### src/rtl/inst_fetch_ctrl.sv
`default_nettype none
// +--------------------------------------------------------------------------+
// | inst_fetch_ctrl : single-outstanding instruction fetch sequencer with    |
// |                   a one-entry instruction buffer toward decode.          |
// | Revision 1.0                                                             |
// +--------------------------------------------------------------------------+
module inst_fetch_ctrl #(
  parameter int               WIDTH    = 32,
  parameter logic [WIDTH-1:0] RESET_PC = 32'hBFC0_0000
) (
  input  logic             clk,
  input  logic             rst_n,
  input  logic [WIDTH-1:0] pc_in,
  input  logic             fetch_en,
  input  logic             flush,
  input  logic             de_stall,
  output logic             inst_req,
  output logic [WIDTH-1:0] inst_addr,
  input  logic             inst_addr_ok,
  input  logic             inst_data_ok,
  input  logic [WIDTH-1:0] inst_rdata,
  output logic             inst_valid,
  output logic [WIDTH-1:0] inst_out,
  output logic [WIDTH-1:0] inst_pc,
  output logic             pc_stall
);

  localparam logic [1:0] S_IDLE    = 2'd0;
  localparam logic [1:0] S_REQ     = 2'd1;
  localparam logic [1:0] S_WAIT    = 2'd2;
  localparam logic [1:0] S_DISCARD = 2'd3;

  logic [1:0]       state_q, state_d;
  logic [WIDTH-1:0] addr_q, addr_d;
  logic             valid_q, valid_d;
  logic [WIDTH-1:0] out_q, out_d;
  logic [WIDTH-1:0] pc_q, pc_d;
  logic             capture;
  logic             launch;

  // A new fetch only starts when the buffer slot is free or drains this cycle.
  always_comb begin
    capture = (state_q == S_WAIT) && inst_data_ok && !flush;
    launch  = (state_q == S_IDLE) && fetch_en && !flush && (!valid_q || !de_stall);
  end

  always_comb begin
    state_d = state_q;
    addr_d  = addr_q;
    case (state_q)
      S_IDLE: begin
        if (launch) begin
          state_d = S_REQ;
          addr_d  = pc_in;
        end
      end
      S_REQ: begin
        if (inst_addr_ok) begin
          state_d = flush ? S_DISCARD : S_WAIT;
        end else if (flush) begin
          state_d = S_IDLE;
        end
      end
      S_WAIT: begin
        if (inst_data_ok) begin
          state_d = S_IDLE;
        end else if (flush) begin
          state_d = S_DISCARD;
        end
      end
      S_DISCARD: begin
        if (inst_data_ok) begin
          state_d = S_IDLE;
        end
      end
      default: state_d = S_IDLE;
    endcase
  end

  // Capture wins over the decode-consume clear; flush wins over both.
  always_comb begin
    valid_d = valid_q;
    out_d   = out_q;
    pc_d    = pc_q;
    if (flush) begin
      valid_d = 1'b0;
    end else if (capture) begin
      valid_d = 1'b1;
      out_d   = inst_rdata;
      pc_d    = addr_q;
    end else if (!de_stall) begin
      valid_d = 1'b0;
    end
  end

  always_ff @(posedge clk or negedge rst_n) begin
    if (!rst_n) begin
      state_q <= S_IDLE;
      addr_q  <= RESET_PC;
      valid_q <= 1'b0;
      out_q   <= '0;
      pc_q    <= RESET_PC;
    end else begin
      state_q <= state_d;
      addr_q  <= addr_d;
      valid_q <= valid_d;
      out_q   <= out_d;
      pc_q    <= pc_d;
    end
  end

  assign inst_req   = (state_q == S_REQ);
  assign inst_addr  = addr_q;
  assign inst_valid = valid_q;
  assign inst_out   = out_q;
  assign inst_pc    = pc_q;
  assign pc_stall   = !(capture || flush);

endmodule
`default_nettype wire

### config.mk
export PLATFORM = asap7
export DESIGN_NAME = inst_fetch_ctrl
export DESIGN_NICKNAME = d
export VERILOG_FILES = /design/src/rtl/inst_fetch_ctrl.sv
export SDC_FILE = /design/constraint.sdc
export NUM_CORES = 1
export LEC_CHECK = 0
export BUFFER_PORTS_ARGS = -buffer_cell BUFx2_ASAP7_75t_R
export CORE_ASPECT_RATIO = 0.75
export CORE_UTILIZATION = 45
export CORNER = TC
export DETAILED_ROUTE_END_ITERATION = 8
export PLACE_DENSITY = 0.83
export RECOVER_POWER = 50
export SETUP_SLACK_MARGIN = 2.0
export SYNTH_ARGS = -nofsm -noshare
export SYNTH_HDL_FRONTEND = slang
export SYNTH_SLANG_ARGS = --single-unit
### constraint.sdc
# times in ps, capacitances in fF
create_clock -name clk -period 210 [get_ports clk]
set_clock_uncertainty 5 [all_clocks]
set_input_delay 21 -clock clk [delete_from_list [all_inputs] [get_ports clk]]
set_output_delay 21 -clock clk [all_outputs]
set_load 0.5 [all_outputs]
==> results of run 1 <==
sequential cells by signal, indices dropped and copies added, names as in the netlist:
register and cells:
inst_out 32, inst_addr 32, inst_valid 1, state_q 2, inst_pc 32
synthesized netlist by cell type:
cell type	n	area share (%)
AO33x2	1	0.23
DFFASRHQNx1	99	58
AOI21x1	32	5.8
OA211x2	2	0.36
BUFx2	5	0.57
TIEHIx1	1	0.068
AO21x1	67	9.1
NAND2x1	32	4.3
AND2x2	35	4.8
NOR2x1	2	0.27
AND3x1	1	0.14
AND2x4	1	0.23
BUFx4f	3	0.54
OR4x1	1	0.16
BUFx3	12	1.6
BUFx6f	2	0.45
OA21x2	33	5.2
OR3x1	1	0.14
BUFx12f	2	0.81
INVx1	103	7.0
worst max-delay path: cells and delay by family, from the launching register on:
kind          cells  cell delay, ps
simple gates      2              35
flops             1              65
buf+inv           4              73
per-layer routing:
layer	wire length (µm)	global-route usage, %	up-vias
M1	-	-	2286
M6	0	0	0
M2	631	25.8	3308
M5	99	3.65	0
M4	271	4.09	107
M3	1050	25.6	549
M7	0	0	-
final cells by class:
| type | instances | area, µm² | area share [%] |
|---|---|---|---|
| flip-flops and latches | 99 | 37.5 | 33.7 |
| inverters | 103 | 4.55 | 4.08 |
| tie cells | 99 | 4.33 | 3.89 |
| well taps | 76 | 2.22 | 1.99 |
| clock buffers | 12 | 1.50 | 1.35 |
| multi-input cells | 212 | 24.3 | 21.8 |
| repair buffers | 440 | 36.8 | 33.0 |
| clock inverters | 3 | 0.233 | 0.209 |
kinds of logic after synthesis:
group / synth area share (%)
other: 0.0679
AOI/OAI and AO/OA: 20.7
buffers and inverters: 11.0
DFF: 58.2
and+or+nand+nor: 10.0
final timing paths:
| check | from | to | slack (ps) |
|---|---|---|---|
| max | state_q[1] | pc_stall | -56 |
| min | inst_rdata[21] | inst_out[21] | 4 |
| max reg2reg | state_q[1] | inst_pc[3] | -53 |
| min reg2reg | inst_addr[2] | inst_addr[2] | 66 |
| max in group asynchronous | rst_n | inst_addr[24] | 36 |
| min in group asynchronous | rst_n | inst_addr[30] | 48 |
power by group through the flow:
stage | clock network (mW) | registers [mW] | logic, mW
floorplan | 0 | 1.09 | 0.751
global placement | 0 | 1.10 | 1.12
detailed placement | 0 | 1.10 | 1.13
CTS | 0.324 | 1.11 | 1.42
global route | 0.341 | 1.11 | 1.70
finish | 0.324 | 1.10 | 1.63
timing repair:
item                                    in CTS  in global routing
hold buffers                               164                 34
hold endpoints to repair                   166                 34
pin swaps                                    2                  3
cloned                                      17                  0
endpoints found under the setup margin      99                132
setup buffers                               16                 31
resized for setup                          110                 27
metrics by stage:
stage | cells | power (mW) | TNS [ps] | util [%]
after floorplan | 533 | 1.84 | -937 | -
after global placement | 769 | 2.22 | -1453 | 58.5
after detailed placement | 769 | 2.24 | -1853 | 58.5
after CTS | 981 | 2.85 | -3879 | 74.8
after global routing | 1044 | 3.15 | -4621 | 78.9
final | 1044 | 3.05 | -4185 | 78.9
==> impl_metrics.env, run 1 <==
export IMPL_cts_buffers=9
export IMPL_yosys_warnings=1
export IMPL_seq_area_frac_synth_pct=58.2
export IMPL_die_area_um2=196
export IMPL_cellInternalPower_mw=2.06
export IMPL_num_io_pins=170
export IMPL_ys_ff_latch=99
export IMPL_worstSetupStartpointType="flip-flop"
export IMPL_ant_nets=0
export IMPL_drc_errors=0
export IMPL_grt_ovfl_total=0
export IMPL_power_frac_clock_pct=10.6
export IMPL_arrival_ps=240
export IMPL_grt_pass1_vias=5829
export IMPL_status="finished, violations left"
export IMPL_dr_pass1_iters=5
export IMPL_die_h_um=12.4
export IMPL_globalplace_congestion=0.542
export IMPL_viasPerCell=5.99
export IMPL_drive_gt1_share_pct=58.4
export IMPL_die_x_um=15.8
export IMPL_setup_viol=99
export IMPL_setup_ws_ps=-55.8
export IMPL_tightestPinTransition_ps=265
export IMPL_grt_max_degree=57
export IMPL_swShare_pct=32.5
export IMPL_final_area_um2=111
export IMPL_net_switching_power_mw=0.991
export IMPL_post_place_ws_ps=-27.9
export IMPL_coreArea_um2=141
export IMPL_cpMostUsedCell="BUFx3"
export IMPL_r2r_cells=6
export IMPL_fillCellCount=546
export IMPL_synth_area_um2=64.5
export IMPL_violations="setup timing"
export IMPL_place_area_um2=82.6
export IMPL_cp_slowest_cell="DFFASRHQNx1"
export IMPL_clock_fmax_mhz=3760
export IMPL_power_frac_comb_pct=53.4
export IMPL_io_buffers=169
export IMPL_wire_per_inst_um=1.96
export IMPL_min_path_type="input port to flip-flop"
export IMPL_worstSetupPathType="flip-flop to output port"
export IMPL_path_max_fanout=2
export IMPL_whs_path_depth=4
export IMPL_power_leakage_nw=91.1
export IMPL_critPathCaptureType="output port"
export IMPL_max_stage_delay_ps=65
export IMPL_cts_buffer_depth=2
export IMPL_seq_power_share_pct=36.0
export IMPL_crit_required_ps=184
export IMPL_synth_cells=435
export IMPL_totalWireLength_um=2050
export IMPL_diodes=0
export IMPL_clockRootBuffer="BUFx4"
export IMPL_maxSlewViolCount=0
export IMPL_hold_viol_final=0
export IMPL_grt_pass1_wl_um=2970
export IMPL_max_cap_violations=0
export IMPL_hold_worst_slack_ps=4.00
export IMPL_finalCritPeriodShare_pct=127
export IMPL_rsz0062_at_grt="true"
export IMPL_hpwl_um=1050
export IMPL_row_count=38
export IMPL_crit_chain="BUFx3, INVx2, AND3x1, BUFx3, NOR2x1, BUFx3"
export IMPL_fin_crit_ps=266
export IMPL_cellPowerDensity_mw_per_mm2=27400
export IMPL_slew_headroom_pct=17.1
export IMPL_htreeDepth=3
export IMPL_vias=6250
export IMPL_layout_commonest_cell="BUFx2"
export IMPL_nets=1035
export IMPL_cts_tree="done"
export IMPL_initial_utilization_pct=45.6
export IMPL_drt_iter0_markers=107
export IMPL_vdd_ir_drop_max_uv=8990
export IMPL_grt_usage_pct=12.1
export IMPL_ys_types=20
export IMPL_area_delta_synth_final_pct=72.9
export IMPL_cts_sinks=99
export IMPL_clock_latency_ps=67
export IMPL_final_cell_mix="359 x BUFx2, 100 x INVx1, 99 x DFFASRHQNx1, 99 x TIEHIx1, 67 x AO21x1"
export IMPL_cts_clk_slew_worst_paths_ps=29
export IMPL_postSynthAreaPerCell_um2=0.148
Power figures use the tool's default switching activity.
==> run 2, diff against run 1 <==
- CORE_UTILIZATION: 45 -> 30
- CTS_CLUSTER_DIAMETER: not set -> 50
- PLACE_DENSITY: 0.83 -> 0.62
==> run 2 against run 1 <==
Net effect: the flow still finishes with violations (setup timing); critical endpoint is now inst_pc[6]; worst hold slack better by 0.37 ps; non-clock buffer count rose by 3; largest cell class unchanged; flip-flop and latch count unchanged.
==> impl_metrics.env, run 2 (synthesis results as in run 1) <==
export IMPL_cellPowerDensity_mw_per_mm2=26500
export IMPL_violations="setup timing"
export IMPL_cts_sinks=99
export IMPL_r2r_start="state_q[1]"
export IMPL_power_leakage_nw=88.3
export IMPL_critPathCaptureType="flip-flop"
export IMPL_finalNonFillerCells=1061
export IMPL_maxSlewViolCount=0
export IMPL_post_place_ws_ps=-30.5
export IMPL_dr_pass1_iters=3
export IMPL_status="finished, violations left"
export IMPL_min_path_type="input port to flip-flop"
export IMPL_hold_end="inst_out[24]"
export IMPL_grt_pass1_wl_um=2860
export IMPL_whs_path_depth=4
export IMPL_tns_ps=-3897
export IMPL_highest_layer="M5"
export IMPL_totalWireLength_um=1890
export IMPL_clockRootBuffer="BUFx4"
export IMPL_wl_m4_um=188
export IMPL_nets=1037
export IMPL_arrival_ps=302
export IMPL_vdd_ir_drop_max_uv=5150
export IMPL_num_io_pins=170
export IMPL_drive_gt1_share_pct=57.6
export IMPL_die_area_um2=278
export IMPL_finalCritPeriodShare_pct=123
export IMPL_layout_commonest_cell="BUFx2"
export IMPL_die_x_um=18.9
export IMPL_wire_per_inst_um=1.78
export IMPL_grt_ovfl_total=0
export IMPL_route_m3_wl_um=906
export IMPL_io_buffers=169
export IMPL_final_area_um2=110
export IMPL_hold_worst_slack_ps=4.37
export IMPL_r2r_end="inst_pc[6]"
export IMPL_crit_required_ps=254
export IMPL_slew_headroom_pct=44.5
export IMPL_max_cap_violations=0
export IMPL_setup_ws_ps=-47.4
export IMPL_final_util_pct=52.6
export IMPL_grt_max_degree=38
export IMPL_ant_nets=0
export IMPL_final_cell_mix="357 x BUFx2, 102 x INVx1, 99 x DFFASRHQNx1, 99 x TIEHIx1, 67 x AO21x1"
export IMPL_fin_crit_ps=257
export IMPL_row_count=46
export IMPL_r2r_cells=6
export IMPL_p_total_mw=2.91
export IMPL_cts_tree="done"
export IMPL_die_h_um=14.7
export IMPL_htreeDepth=3
export IMPL_cts_buffer_depth=2
export IMPL_initial_utilization_pct=30.8
export IMPL_viasPerCell=5.60
export IMPL_clock_latency_ps=67
export IMPL_worstSetupPathType="flip-flop to flip-flop"
export IMPL_drt_m2_wl_um=723
export IMPL_vias=5944
export IMPL_tightestPinTransition_ps=178
export IMPL_globalplace_congestion=0.532
export IMPL_clock_fmax_mhz=3890
export IMPL_setup_viol=99
export IMPL_place_area_um2=83.3
export IMPL_rsz0062_at_grt="true"
export IMPL_area_delta_synth_final_pct=70.6
export IMPL_worstSetupStartpointType="flip-flop"
export IMPL_grt_usage_pct=8.18
export IMPL_dpl_cell_count=787
export IMPL_diodes=0
export IMPL_drt_iter0_markers=108
export IMPL_r2r_setup_slack_ps=-47
export IMPL_grt_pass1_vias=5608
export IMPL_drc_errors=0
export IMPL_hold_start="inst_rdata[24]"
export IMPL_cts_clk_slew_worst_paths_ps=28
export IMPL_cts_buffers=9
export IMPL_hpwl_um=1120
export IMPL_path_max_fanout=8
export IMPL_coreArea_um2=209
export IMPL_hold_viol_final=0
==> run 2: cell count changes in the layout (fill, tap and decap cells not counted), moves of 2 or more <==
cell | before | now
INVx1 | 100 | 102
BUFx10 | 2 | 0
NAND2x1 | 2 | 8
AND2x2 | 0 | 16
BUFx2 | 359 | 357
NAND2x2 | 30 | 24
BUFx3 | 48 | 60
AND2x4 | 37 | 21
INVx2 | 3 | 1
BUFx6f | 17 | 10
==> run 2: final cells by class <==
type | instances | area, µm²
Inverter | 103 | 4.52
Clock buffer | 10 | 1.09
Tap cell | 92 | 2.68
Multi-Input combinational cell | 211 | 22.8
Fill cell | 1050 | 99.3
Clock inverter | 4 | 0.335
Tie cell | 99 | 4.33
Sequential cell | 99 | 37.5
Timing Repair Buffer | 443 | 36.7
==> run 2: routing by layer <==
| layer | track usage [%] | vias up |
|---|---|---|
| M3 | 16.3 | 380 |
| M2 | 17.9 | 3184 |
| M7 | 0 | - |
| M6 | 0 | 0 |
| M4 | 3.54 | 92 |
| M1 | - | 2288 |
| M5 | 2.23 | 0 |
==> run 2: where the power goes <==
part / internal, mW / switching, mW / leakage (nW)
clock: 0.103 / 0.183 / 1.70
combinational: 0.943 / 0.591 / 69.2
sequential: 0.924 / 0.167 / 17.4
total: 1.97 / 0.941 / 88.3
==> run 2: how the worst max path moves through the flow <==
stage	from	to	cells past startpoint
final	state_q[1]	inst_pc[6]	6
after global routing	state_q[0]	inst_pc[6]	6
after CTS	state_q[1]	pc_stall	5
after detailed placement	state_q[0]	inst_pc[14]	5
after global placement	state_q[0]	inst_pc[28]	5
after floorplan	state_q[0]	inst_pc[23]	7
==> run 2: worst max-delay path, cell delays in order (launching register included) <==
cell	delay, ps
DFFASRHQNx1	65
BUFx3	25
OR4x2	50
BUFx6f	29
BUFx12f	24
NAND2x2	13
OA21x2	22
==> run 2: timing repair <==
action,CTS,global route
pin swaps,4,8
setup buffers,19,28
cloned,14,2
resized for setup,80,37
hold buffers,168,33
hold endpoints to repair,166,33
endpoints found under the setup margin,99,131
==> run 3, diff against run 2 <==
- CORE_UTILIZATION: 30 -> 47
- PLACE_DENSITY: 0.62 -> 0.85
==> run 3 against run 2 <==
Net effect: the run still ends with setup timing unresolved; register-to-register slack lost 9 ps; setup slack worse by 19 ps; global-route usage grew 5.0 points; clock-buffer cell count rose by 4.
==> impl_metrics.env, run 3 (synthesis results as in run 1) <==
export IMPL_diodes=0
export IMPL_max_cap_violations=0
export IMPL_die_h_um=12.1
export IMPL_vdd_ir_drop_max_uv=7930
export IMPL_totalWireLength_um=2200
export IMPL_tightestPinTransition_ps=240
export IMPL_worstSetupStartpointType="flip-flop"
export IMPL_p_total_mw=3.01
export IMPL_clock_latency_ps=66
export IMPL_critPathCaptureType="output port"
export IMPL_r2r_start="state_q[1]"
export IMPL_grt_max_degree=53
export IMPL_wire_per_inst_um=2.09
export IMPL_hold_viol_final=0
export IMPL_num_io_pins=170
export IMPL_grt_pass1_wl_um=3130
export IMPL_startpoint="state_q[1]"
export IMPL_cts_tree="done"
export IMPL_drive_gt1_share_pct=56.1
export IMPL_place_area_um2=82.8
export IMPL_rsz0062_at_grt="true"
export IMPL_initial_utilization_pct=48.0
export IMPL_cts_buffer_depth=2
export IMPL_dr_pass1_iters=4
export IMPL_worstSetupPathType="flip-flop to output port"
export IMPL_clock_fmax_mhz=3620
export IMPL_status="finished, violations left"
export IMPL_setup_viol=99
export IMPL_drc_errors=0
export IMPL_coreArea_um2=134
export IMPL_hold_start="pc_in[2]"
export IMPL_io_buffers=169
export IMPL_finalCritPeriodShare_pct=131
export IMPL_min_path_type="input port to flip-flop"
export IMPL_grt_pass1_vias=6038
export IMPL_grt_usage_pct=13.1
export IMPL_drt_iter0_markers=162
export IMPL_row_count=37
export IMPL_crit_required_ps=184
export IMPL_path_max_fanout=2
export IMPL_slew_headroom_pct=24.9
export IMPL_ant_nets=0
export IMPL_area_delta_synth_final_pct=70.2
export IMPL_clockRootBuffer="BUFx4"
export IMPL_htreeDepth=3
export IMPL_viasPerCell=6.15
export IMPL_cts_clk_slew_worst_paths_ps=28
export IMPL_violations="setup timing"
export IMPL_final_cell_mix="366 x BUFx2, 101 x INVx1, 99 x DFFASRHQNx1, 99 x TIEHIx1, 67 x AO21x1"
export IMPL_final_area_um2=110
export IMPL_power_leakage_nw=87.9
export IMPL_die_area_um2=188
export IMPL_arrival_ps=250
export IMPL_fin_crit_ps=276
export IMPL_hpwl_um=1090
export IMPL_grt_ovfl_total=0
export IMPL_globalplace_congestion=0.551
export IMPL_nets=1041
export IMPL_die_x_um=15.5
export IMPL_vias=6451
export IMPL_cellPowerDensity_mw_per_mm2=27500
export IMPL_cts_buffers=9
export IMPL_cts_sinks=99
export IMPL_layout_commonest_cell="BUFx2"
export IMPL_post_place_ws_ps=-37.4
export IMPL_maxSlewViolCount=0
export IMPL_setup_ws_ps=-65.9
[run 3: per-layer routing]
layer | wire [µm] | global-route usage [%] | up-vias
M1 | - | - | 2304
M2 | 635 | 26.9 | 3386
M3 | 1170 | 28.8 | 657
M4 | 308 | 4.95 | 104
M5 | 83 | 3.59 | 0
M6 | 0 | 0 | 0
M7 | 0 | 0 | -
[run 3: worst max-delay path, stage by stage, from the launching register on]
cell,delay [ps]
DFFASRHQNx1,67
BUFx3,26
INVx2,9
AND3x1,31
BUFx3,21
NOR2x1,9
BUFx3,19
[run 3: cell type report]
type,count,area (µm²)
Clock inverter,2,0.175
Tie cell,99,4.33
Tap cell,74,2.16
Multi-Input combinational cell,215,22.7
Sequential cell,99,37.5
Fill cell,506,24.6
Timing Repair Buffer,443,36.6
Clock buffer,14,1.68
Inverter,103,4.53
[run 3: path summary, 6_finish.rpt]
path | to | slack (ps) | cells past startpoint
setup reg to reg | inst_out[29] | -56 | 6
min in group asynchronous | inst_pc[28] | 21 | 5
setup / recovery | pc_stall | -66 | 6
hold / removal | inst_addr[2] | 2 | 4
hold reg to reg | inst_pc[16] | 64 | 2
max in group asynchronous | inst_pc[4] | 79 | 5
[run 3: metrics by stage]
| stage | cells | utilization (%) | hold slack (ps) | setup TNS (ps) |
|---|---|---|---|---|
| global placement | 768 | 61.7 | 28.4 | -1649 |
| global route | 1049 | 81.7 | -0.595 | -4272 |
| CTS | 988 | 77.5 | -0.569 | -3636 |
| floorplan | 533 | - | -10.7 | -937 |
| finish | 1049 | 81.7 | 2.43 | -3946 |
| detailed placement | 768 | 61.7 | 28.2 | -2071 |
[run 3: timing repair]
action / CTS / global route
pin swaps: 4 / 4
hold buffers: 165 / 28
gates cloned: 23 / 1
endpoints found under the setup margin: 92 / 127
setup buffers: 16 / 32
hold endpoints to repair: 93 / 28
resized for setup: 82 / 16
[run 3: report_power, final]
part           leakage [nW]  internal (mW)  switching [mW]
Clock                  2.34          0.151           0.182
Combinational          68.1          0.952           0.642
Sequential             17.4          0.924           0.161
